### config.mk
export PLATFORM = ihp-sg13g2
export DESIGN_NAME = mem_port_arbiter
export DESIGN_NICKNAME = d
export VERILOG_FILES = /design/src/rtl/mem_port_arbiter.sv
export SDC_FILE = /design/constraint.sdc
export NUM_CORES = 1
export LEC_CHECK = 0
export BUFFER_PORTS_ARGS = -buffer_cell sg13g2_buf_4
export CAP_MARGIN = 20
export CORE_MARGIN = 24
export CORE_UTILIZATION = 50
export CTS_BUF_LIST = sg13g2_buf_4 sg13g2_buf_8 sg13g2_buf_16
export DETAILED_ROUTE_END_ITERATION = 6
export PLACE_DENSITY_LB_ADDON = 0.1
export SLEW_MARGIN = 10
export SYNTH_ARGS = -nofsm -noshare
export SYNTH_HDL_FRONTEND = slang
export SYNTH_SLANG_ARGS = --single-unit
### constraint.sdc
create_clock -name CLK -period 1.5 [get_ports CLK]
set_input_delay 0 -clock CLK [delete_from_list [all_inputs] [get_ports CLK]]
set_output_delay 0 -clock CLK [all_outputs]
set_load 0.05 [all_outputs]
### src/rtl/mem_port_arbiter.sv
// Single-port memory arbiter for the fetch (read-only) and data sides.
// Data has priority; a starvation counter forces fetch through after STARVE_LIMIT losses.
module mem_port_arbiter #(
  parameter int ADDR_W       = 32,
  parameter int DATA_W       = 32,
  parameter int STARVE_LIMIT = 4
) (
  input  logic              CLK,
  input  logic              RESET,
  input  logic              I_READ,
  input  logic [ADDR_W-1:0] I_ADDRESS,
  output logic [DATA_W-1:0] I_READDATA,
  output logic              I_BUSYWAIT,
  input  logic              D_READ,
  input  logic              D_WRITE,
  input  logic [ADDR_W-1:0] D_ADDRESS,
  input  logic [DATA_W-1:0] D_WRITEDATA,
  output logic [DATA_W-1:0] D_READDATA,
  output logic              D_BUSYWAIT,
  output logic              MEM_READ,
  output logic              MEM_WRITE,
  output logic [ADDR_W-1:0] MEM_ADDRESS,
  output logic [DATA_W-1:0] MEM_WRITEDATA,
  input  logic [DATA_W-1:0] MEM_READDATA,
  input  logic              MEM_BUSYWAIT,
  output logic              OWNER
);

  localparam int CNT_W = $clog2(STARVE_LIMIT + 1);
  localparam logic [CNT_W-1:0] LIMIT = CNT_W'(STARVE_LIMIT);

  typedef enum logic [1:0] {
    S_IDLE,
    S_ISSUE,
    S_WAIT,
    S_RESP
  } state_t;

  state_t           r_state;
  logic [CNT_W-1:0] r_starve;

  logic w_dreq;
  logic w_idle;
  logic w_grant_i;
  logic w_grant_d;
  logic w_i_owned;
  logic w_resp;

  assign w_dreq    = D_READ | D_WRITE;
  assign w_idle    = (r_state == S_IDLE);
  assign w_resp    = (r_state == S_RESP);
  assign w_grant_i = w_idle & I_READ & ((r_starve == LIMIT) | ~w_dreq);
  assign w_grant_d = w_idle & w_dreq & ~w_grant_i;
  // While fetch holds the port it is not losing cycles.
  assign w_i_owned = ~w_idle & ~OWNER;

  assign I_BUSYWAIT = I_READ & ~(w_resp & ~OWNER);
  assign D_BUSYWAIT = w_dreq & ~(w_resp & OWNER);

  always_ff @(posedge CLK) begin
    if (RESET) begin
      r_state       <= S_IDLE;
      r_starve      <= '0;
      OWNER         <= 1'b0;
      MEM_READ      <= 1'b0;
      MEM_WRITE     <= 1'b0;
      MEM_ADDRESS   <= '0;
      MEM_WRITEDATA <= '0;
      I_READDATA    <= '0;
      D_READDATA    <= '0;
    end else begin
      if (~I_READ | w_grant_i | w_i_owned) begin
        r_starve <= '0;
      end else if (r_starve != LIMIT) begin
        r_starve <= r_starve + CNT_W'(1);
      end

      unique case (r_state)
        S_IDLE: begin
          if (w_grant_i) begin
            OWNER       <= 1'b0;
            MEM_ADDRESS <= I_ADDRESS;
            MEM_READ    <= 1'b1;
            MEM_WRITE   <= 1'b0;
            r_state     <= S_ISSUE;
          end else if (w_grant_d) begin
            OWNER         <= 1'b1;
            MEM_ADDRESS   <= D_ADDRESS;
            MEM_WRITEDATA <= D_WRITEDATA;
            MEM_WRITE     <= D_WRITE;
            MEM_READ      <= ~D_WRITE;
            r_state       <= S_ISSUE;
          end
        end
        S_ISSUE: begin
          r_state <= S_WAIT;
        end
        S_WAIT: begin
          if (~MEM_BUSYWAIT) begin
            if (MEM_READ) begin
              if (OWNER) begin
                D_READDATA <= MEM_READDATA;
              end else begin
                I_READDATA <= MEM_READDATA;
              end
            end
            MEM_READ  <= 1'b0;
            MEM_WRITE <= 1'b0;
            r_state   <= S_RESP;
          end
        end
        S_RESP: begin
          r_state <= S_IDLE;
        end
        default: begin
          r_state <= S_IDLE;
        end
      endcase
    end
  end

endmodule

==> run metrics, run 1 <==
status=finished with violations; failing checks=max-fanout violations; Worst R2R Start=r_starve[0]$_SDFFE_PP0P_; CTS root buffer=buf_8; fin util=~91%; CTS tree=done; Crit. path cell count=7; register area share after synthesis=approximately 58%; total negative slack=0 ns; Hold/Removal Path Class=input pin to flop; kind of critical path=flop to flop; grt ovf=0; Max Cap Viol=0; Setup crit end kind=flop; unrepaired setup endpoints after global routing=no; routability cong.=0.581; r2r endpoint=MEM_WRITEDATA[25]$_SDFFE_PP0P_; Slew Limit Fails=0; area of the multi-input gates=4350 sq um; max-fanout violation count=1; Max Buffers Root-to-Sink=3; Core Area=22400 sq um; Buf/Inv on CP=3; fin crit share=between 90% and 100%; Routed WL=44.8 mm; Worst-Margin Slew=slightly above 0.5 ns; worst reg2reg setup slack=0.08 ns; Crit path top cell by count=buf_2; IO Pins=~270; pwr dens=about 570 nW/um^2; standard-cell rows=39; clock share of power=39.3%; P_leak=roughly 370 nW; top cells by area, synth=dfrbpq_1 (58%), nand2_1 (10%), a21oi_1 (8.0%); GR Util Metal3=approximately a fifth; Via density=6.00; Comb power frac=15.5%; vias in the first global route=7714; via count=7922; internal power of the cells=9.19 mW; crit path from=r_starve[0]$_SDFFE_PP0P_; fillers=roughly 560; HPWL after DPL=approximately 26 mm; HP Start=D_WRITEDATA[23]; Max Clock Freq=703 MHz; GR Layer Usage Metal4=2.20%; Worst-path clk slew=approximately 0.030 ns; largest net degree at the start of global routing=17; DR DRC count=0; post-route cell area=20400 sq um; Area after DPL=16600 sq um; worst-skew pair later-pin latency=0.37 ns; Post-Syn Instances=roughly 700; # diodes=0; R2R depth=7; Initial Util=roughly 52%; gr usage total=14.7%; Clock Skew=0.00970 ns; CP arrival=1.66 ns; register share of total power=45.2%; Netlist Area Pre-Place=11500 sq um; Critical Path End=MEM_WRITEDATA[25]$_SDFFE_PP0P_; CTS Buf Count=just under 50; ANT nets after route=0; critical path's largest stage delay=0.39 ns; area grow syn2layout=76.3%; cell taking the most area after synthesis=dfrbpq_1; proportion of layout cells with a drive suffix above 1=25.4%; number of synthesized register bits=136; busiest grt layer=Metal2; fin crit period=1.42 ns; Final Hold Viols=0; tap cells=0; clk sinks=136; largest vdd supply drop=roughly 8400 uV; final net count=between 1000 and 1500; die area=40000 sq um; post-synthesis average cell area=16.6 sq um; FF+latch area=~6700 sq um; Die Height=~200 um; CP Cell Sequence=nor2b_1, a221oi_1, buf_2, buf_2, nand2b_1, a21oi_1, dlygate4sd3_1; drt initial violations=703; switching share of power=21.4%; Cell variety after synth=24; Crit path required time=1.74 ns; Crit-path slowest cell=dlygate4sd3_1; CP Max Fanout=8; Setup Viol. Count Final=0; switching power=2.50 mW; Die Width=200 um; Yosys top cell area share=~58%; critical path's top delay family=buffers and inverters; drt wl/cell=33.9 um; Rel. slew slack=79.3%; Buffers on Ports=266; Synthesis Warnings=1; first-pass GRT wire length=64.4 mm; grt Metal2 use=about two fifths; H-tree depth=5; initial antenna violation count=0; Worst setup SP type=flop; Most used DFF post-synth=dfrbpq_1; router iterations before antenna repair=5
==> layer usage <==
metal	part of all wire [%]	wire, um
Metal3	39	17400
Metal4	8.6	3870
Metal5	0.071	32
Metal2	52	23500
==> worst min path at each step <==
stage / to / slack [ns] / cells past startpoint
6_report: MEM_WRITEDATA[23]$_SDFFE_PP0P_ / 0.19 / 4
2_1_floorplan: D_READDATA[0]$_SDFFE_PP0P_ / 0.10 / 2
3_5_place_dp: MEM_WRITEDATA[12]$_SDFFE_PP0P_ / 0.17 / 3
3_3_place_gp: MEM_WRITEDATA[20]$_SDFFE_PP0P_ / 0.17 / 3
4_1_cts: MEM_WRITEDATA[12]$_SDFFE_PP0P_ / 0.16 / 4
5_1_grt: MEM_WRITEDATA[15]$_SDFFE_PP0P_ / 0.17 / 4
==> cells in the mapped netlist (2+ instances only) <==
library cell,number
nand2_1,164
dfrbpq_1,136
a21oi_1,102
o21ai_1,65
buf_1,45
nor2b_1,36
nand2b_1,35
nand3_1,33
a21o_1,32
buf_2,10
nor2_1,9
buf_4,6
inv_1,5
nor3_1,3
a22oi_1,2
nand4_1,2
nor4_1,2
nor4_2,2
or2_1,2
xnor2_1,2
==> cell type report <==
| type | count | area share [%] |
|---|---|---|
| inverter | 5 | 0.134 |
| timing repair buffer | 493 | 33.3 |
| multi-input combinational | 494 | 21.4 |
| clock inverter | 8 | 0.214 |
| clock buffer | 49 | 7.39 |
| sequential | 136 | 32.7 |
| tie | 136 | 4.85 |
==> placed cells by master (no fill, tap or decap) <==
| cell | instances |
|---|---|
| a21o_1 | 32 |
| a221oi_1 | 1 |
| nor2_1 | 9 |
| or2_1 | 2 |
| nand2b_1 | 35 |
| inv_1 | 13 |
| nand4_1 | 2 |
| a22oi_1 | 2 |
| dfrbpq_1 | 136 |
| nor2b_1 | 35 |
| nor4_1 | 2 |
| buf_16 | 16 |
| nor2b_2 | 2 |
| buf_8 | 34 |
| o21ai_1 | 65 |
| nand2_2 | 1 |
| xor2_1 | 1 |
| dlygate4sd3_1 | 135 |
| nand3_1 | 33 |
| a21oi_1 | 102 |
| nor3_1 | 3 |
| nand2_1 | 163 |
| buf_1 | 76 |
| nor4_2 | 2 |
| buf_2 | 15 |
| xnor2_1 | 2 |
| tiehi | 136 |
| buf_4 | 266 |
==> timing repair <==
item                                    in CTS  in global routing
hold buffers                               135                  0
hold endpoints to repair                   135                  0
setup buffers                                0                  1
resized for setup                            0                  6
endpoints found under the setup margin       0                 17
==> power by group through the flow <==
stage,Combinational (mW),Clock [mW],Sequential (mW)
after floorplan,0.517,0,5.63
after global placement,1.44,0,5.31
after detailed placement,1.46,0,5.31
after CTS,1.70,4.52,5.27
after global routing,1.90,4.76,5.30
final,1.81,4.59,5.29
==> tightest hold or removal path: stages <==
cell	delay, ns
dlygate4sd3_1	0.36
buf_4	0.08
nand2_1	0.03
a21oi_1	0.05
==> state kept, by name (all words and copies together), names as in the netlist <==
name,count
D_READDATA,32
I_READDATA,32
MEM_ADDRESS,32
MEM_READ,1
MEM_WRITE,1
MEM_WRITEDATA,32
OWNER,1
r_starve,3
r_state,2
==> per-stage QoR <==
stage	std cells	hold WS (ns)	power, mW	worst slack [ns]
5_1_grt	1321	0.171	12.0	0.00206
2_1_floorplan	832	0.103	6.14	0.362
3_5_place_dp	1128	0.173	6.77	0.181
4_1_cts	1320	0.161	11.5	0.0883
3_3_place_gp	1128	0.170	6.75	0.234
6_report	1321	0.194	11.7	0.0774
==> logic make-up (layout without fill, tap and decap cells) <==
kind of cell,count (synthesis),count (layout),synth area share (%)
simple gates,289,289,20.3
other cells,1,136,0.0629
buf+inv,66,555,4.60
flops,136,136,57.7
xor+xnor,3,3,0.377
compound gates,202,202,17.0
(Power assumes the default switching activity.)
==> inputs of run 2 (changes only) <==
Settings changed: PLACE_DENSITY_LB_ADDON 0.1 to 0.2.
==> run 2 against run 1 <==
The flow still finishes with violations (max-fanout violations); global-route usage rose by 1.1 points; combinational power barely moved; count of clock-buffer cells in the layout did not move; die area did not move; critical path depth did not move; clock power rose by 2%; sequential power barely moved; clock skew rose by 0.0090 ns; cell count rose by 0.76%; non-clock buffer count rose by 10; via count rose by 3.5%; critical path type unchanged; maximum frequency rose by 0.19%.
==> run metrics, run 2 (synthesized netlist as in run 1, its figures left out) <==
Max Cap Viol=0; Crit path top cell by count=buf_1; largest net degree at the start of global routing=17; fin crit share=94.7%; gr usage total=15.9%; Worst setup SP type=flop; CTS Buf Count=49; commonest non-fill, non-tap cells in the layout=buf_4 (270), nand2_1 (164), dfrbpq_1 (136), tiehi (136), dlygate4sd3_1 (134); drt wl/cell=35.8 um; worst reg2reg setup slack=0.08 ns; Final Hold Viols=0; CP arrival=1.67 ns; proportion of layout cells with a drive suffix above 1=25.5%; critical path's largest stage delay=0.23 ns; r2r endpoint=MEM_ADDRESS[5]$_SDFFE_PP0P_; Initial Util=51.6%; R2R depth=7; fillers=514; area grow syn2layout=77.2%; DR DRC count=0; initial antenna violation count=0; die area=40000 sq um; crit path from=r_state[1]$_SDFFE_PP0P_; most common cell after layout, fill and taps aside=buf_4; fin util=between 90% and 100%; kind of critical path=flop to flop; fin crit period=1.42 ns; Setup Viol. Count Final=0; Buffers on Ports=266; CP Max Fanout=7; total negative slack=0 ns; grt ovf=0; CTS tree=done; largest vdd supply drop=17200 uV; drt initial violations=between 900 and 1000; pwr dens=577 nW/um^2; max-fanout violation count=1; Crit-path slowest cell=nor2_1; Final Power=11.8 mW; routability cong.=0.585; Max Buffers Root-to-Sink=3; tap cells=0; Via density=6.16; final net count=1459; router iterations before antenna repair=5; clk sinks=~140; post-route cell area=20500 sq um; worst-skew pair later-pin latency=between 0.3 and 0.4 ns; vias in the first global route=8095; placed instance count=1133; unrepaired setup endpoints after global routing=no; Worst R2R Start=r_state[1]$_SDFFE_PP0P_; H-tree depth=5; Core Area=roughly 22000 sq um; Die Width=around 200 um; final worst slack=0.0801 ns; failing checks=max-fanout violations; Rel. slew slack=between 80 and 90%; Clock Skew=between 0.015 and 0.02 ns; Critical Path End=MEM_ADDRESS[5]$_SDFFE_PP0P_; Hold/Removal Path Class=input pin to flop; Setup WS pre-CTS=0.0334 ns; standard-cell rows=39; Setup crit end kind=flop; Max Clock Freq=704 MHz; Routed WL=47.7 mm; CTS root buffer=buf_8; HPWL after DPL=25.9 mm; via count=8202; Area after DPL=16700 sq um; Slew Limit Fails=0; fin cells=roughly 1300; Crit path required time=1.75 ns; Worst-Margin Slew=0.337 ns; CP Cell Sequence=buf_1, nor2_1, buf_8, buf_1, nand3_1, o21ai_1, a21o_1; Worst-path clk slew=0.03 ns; HP Start=MEM_READDATA[21]; # diodes=0; worst hold slack=around 0.19 ns; IO Pins=267; status=finished with violations; P_leak=373 nW; first-pass GRT wire length=68.5 mm; ANT nets after route=0; Die Height=approximately 200 um
-- run 2: cell count changes in the layout (fill, tap and decap cells not counted) --
cell           change
buf_2              +1
nor2b_1            +1
buf_1              +5
buf_8              +1
nor2b_2            -1
nand2_1            +1
nand2_2            -1
dlygate4sd3_1      -1
buf_4              +4
-- run 2: layout make-up --
type	count	area (sq um)	area share, %
clock inverter	8	43.5	0.213
timing repair buffer	503	6890	33.7
tie	136	987	4.82
inverter	5	27.2	0.133
sequential	136	6660	32.6
clock buffer	49	1500	7.35
multi-input combinational	494	4350	21.2
-- run 2: worst min-delay path by stage --
stage / end / slack (ns) / cells after the start
after floorplan: D_READDATA[0]$_SDFFE_PP0P_ / 0.10 / 2
after global placement: MEM_WRITEDATA[22]$_SDFFE_PP0P_ / 0.17 / 3
after detailed placement: MEM_WRITEDATA[17]$_SDFFE_PP0P_ / 0.17 / 3
after CTS: MEM_WRITEDATA[16]$_SDFFE_PP0P_ / 0.16 / 4
after global routing: D_READDATA[21]$_SDFFE_PP0P_ / 0.15 / 4
final: D_READDATA[21]$_SDFFE_PP0P_ / 0.19 / 4
-- run 2: where the power goes --
group	total, mW	internal, mW	switching, mW
Sequential	5.30	5.19	0.103
Clock	4.67	3.18	1.49
Combinational	1.83	0.829	1.00
-- run 2: critical path, delay by kind of cell (launching register included) --
family	cells	cell delay (ns)
buffers and inverters	3	0.44
and+or+nand+nor	2	0.40
AOI/OAI and AO/OA	2	0.26
DFF	1	0.22
-- run 2: routing by layer --
layer	GRT usage (%)	wire, um	vias up
Metal1	-	-	3566
Metal2	42.2	24000	4019
Metal3	21.2	18600	606
Metal4	2.79	5000	11
Metal5	0	100	-
-- run 2: repair_timing --
| item | CTS | global route |
|---|---|---|
| resized for setup | 0 | 6 |
| pin swaps | 1 | 1 |
| setup buffers | 3 | 4 |
| hold buffers | 134 | 0 |
| cloned | 0 | 0 |
| hold endpoints to repair | 135 | 0 |
| setup endpoints to repair | 1 | 20 |
==> inputs of run 3 (changes only) <==
Settings changed: MAX_ROUTING_LAYER from default to Metal4.
==> run 3 against run 2 <==
Sequential power hardly changed; the flow still finishes with violations (max-fanout violations); cell area hardly changed; global-route usage is 6.2 points higher; sequential cell count stayed put; highest routed layer is now Metal4; maximum frequency is 0.36% higher; count of clock-buffer cells in the layout stayed put; clock power hardly changed.
==> run metrics, run 3 (synthesized netlist as in run 1, its figures left out) <==
max-fanout violation count=1; worst-skew pair later-pin latency=0.38 ns; IO Pins=267; Clock Skew=0.0200 ns; area grow syn2layout=77.2%; Crit path required time=approximately 1.8 ns; Die Height=200 um; Crit-path slowest cell=nor2_1; CP Max Fanout=7; die area=40000 sq um; largest net degree at the start of global routing=17; final worst slack=~0.085 ns; via count=8126; drt wl/cell=35.9 um; critical path's largest stage delay=0.23 ns; tap cells=0; Buffers on Ports=266; kind of critical path=flop to flop; fin crit share=94.3%; Worst-path clk slew=roughly 0.03 ns; Setup WS pre-CTS=0.0334 ns; first-pass GRT wire length=between 60 and 70 mm; routability cong.=0.733; Rel. slew slack=about 87%; total negative slack=0 ns; drt initial violations=955; Initial Util=about half; status=finished with violations; Via density=just over 6; # diodes=0; failing checks=max-fanout violations; P_leak=373 nW; clk sinks=136; Setup Viol. Count Final=0; Worst-Margin Slew=0.337 ns; Core Area=22400 sq um; final net count=around 1500; Max Clock Freq=a little over 700 MHz; hold path cells=4; fin cells=between 1000 and 1500; Die Width=around 200 um; Final Power=11.8 mW; standard-cell rows=39; fillers=513; commonest non-fill, non-tap cells in the layout=buf_4 (270), nand2_1 (164), dfrbpq_1 (136), tiehi (136), dlygate4sd3_1 (134); Worst setup SP type=flop; unrepaired setup endpoints after global routing=no; proportion of layout cells with a drive suffix above 1=between 20 and 30%; Final Hold Viols=0; vias in the first global route=about 8100; gr usage total=22.0%; CTS tree=done; pwr dens=577 nW/um^2; CTS root buffer=buf_8; Routed WL=47.7 mm; placed instance count=around 1100; Max Cap Viol=0; R2R depth=7; HPWL after DPL=25.9 mm; Slew Limit Fails=0; DR DRC count=0; CTS Buf Count=49; CP Cell Sequence=buf_1, nor2_1, buf_8, buf_1, nand3_1, o21ai_1, a21o_1; grt ovf=0; Hold/Removal Path Class=input pin to flop; Max Buffers Root-to-Sink=3; Crit path top cell by count=buf_1; most common cell after layout, fill and taps aside=buf_4; initial antenna violation count=0; largest vdd supply drop=17200 uV; CP arrival=between 1.5 and 2 ns; router iterations before antenna repair=5; ANT nets after route=0; H-tree depth=5; fin crit period=1.41 ns; Setup crit end kind=flop
## run 3: worst max-delay path, delay by kind of cell, from the launching register on
| kind | cells | cell delay (ns) |
|---|---|---|
| DFF | 1 | 0.22 |
| AOI/OAI and AO/OA | 2 | 0.25 |
| buffers and inverters | 3 | 0.44 |
| and+or+nand+nor | 2 | 0.40 |
## run 3: stage by stage
stage          hold slack, ns  area, sq um  util, %
5_1_grt                 0.149        20500     91.5
3_3_place_gp            0.170        16700     74.5
3_5_place_dp            0.173        16700     74.5
2_1_floorplan           0.103        12500        -
4_1_cts                 0.158        20400     91.3
6_report                0.186        20500     91.5
## run 3: path summary, 6_finish.rpt
path	from	endpoint	slack [ns]
min	D_WRITEDATA[22]	MEM_WRITEDATA[22]$_SDFFE_PP0P_	0.19
max reg2reg	r_state[1]$_SDFFE_PP0P_	MEM_ADDRESS[5]$_SDFFE_PP0P_	0.09
max	r_state[1]$_SDFFE_PP0P_	MEM_ADDRESS[5]$_SDFFE_PP0P_	0.09
min reg2reg	I_READDATA[3]$_SDFFE_PP0P_	I_READDATA[3]$_SDFFE_PP0P_	0.30
## run 3: what timing repair did
action,in CTS,in global routing
setup endpoints to repair,1,20
hold endpoints to repair,135,0
hold buffers,134,0
setup buffers,3,4
pin swaps,1,1
resized for setup,0,8
## run 3: final cells by class
class,instances,area [sq um],area share (%)
sequential,136,6660,32.6
clock inverter,8,43.5,0.213
timing repair buffer,503,6890,33.7
tie,136,987,4.82
multi-input combinational,494,4350,21.2
clock buffer,49,1500,7.35
inverter,5,27.2,0.133
## run 3: routing by layer
metal	wire, um	track usage [%]	vias up
Metal2	24300	42.3	3982
Metal3	18700	21.2	585
Metal1	-	-	3559
Metal5	0	-	-
Metal4	4770	2.79	0
## run 3: power breakdown
part	switching [mW]	internal, mW
clock network	1.49	3.18
registers	0.105	5.20
logic	1.01	0.831
total	2.60	9.20
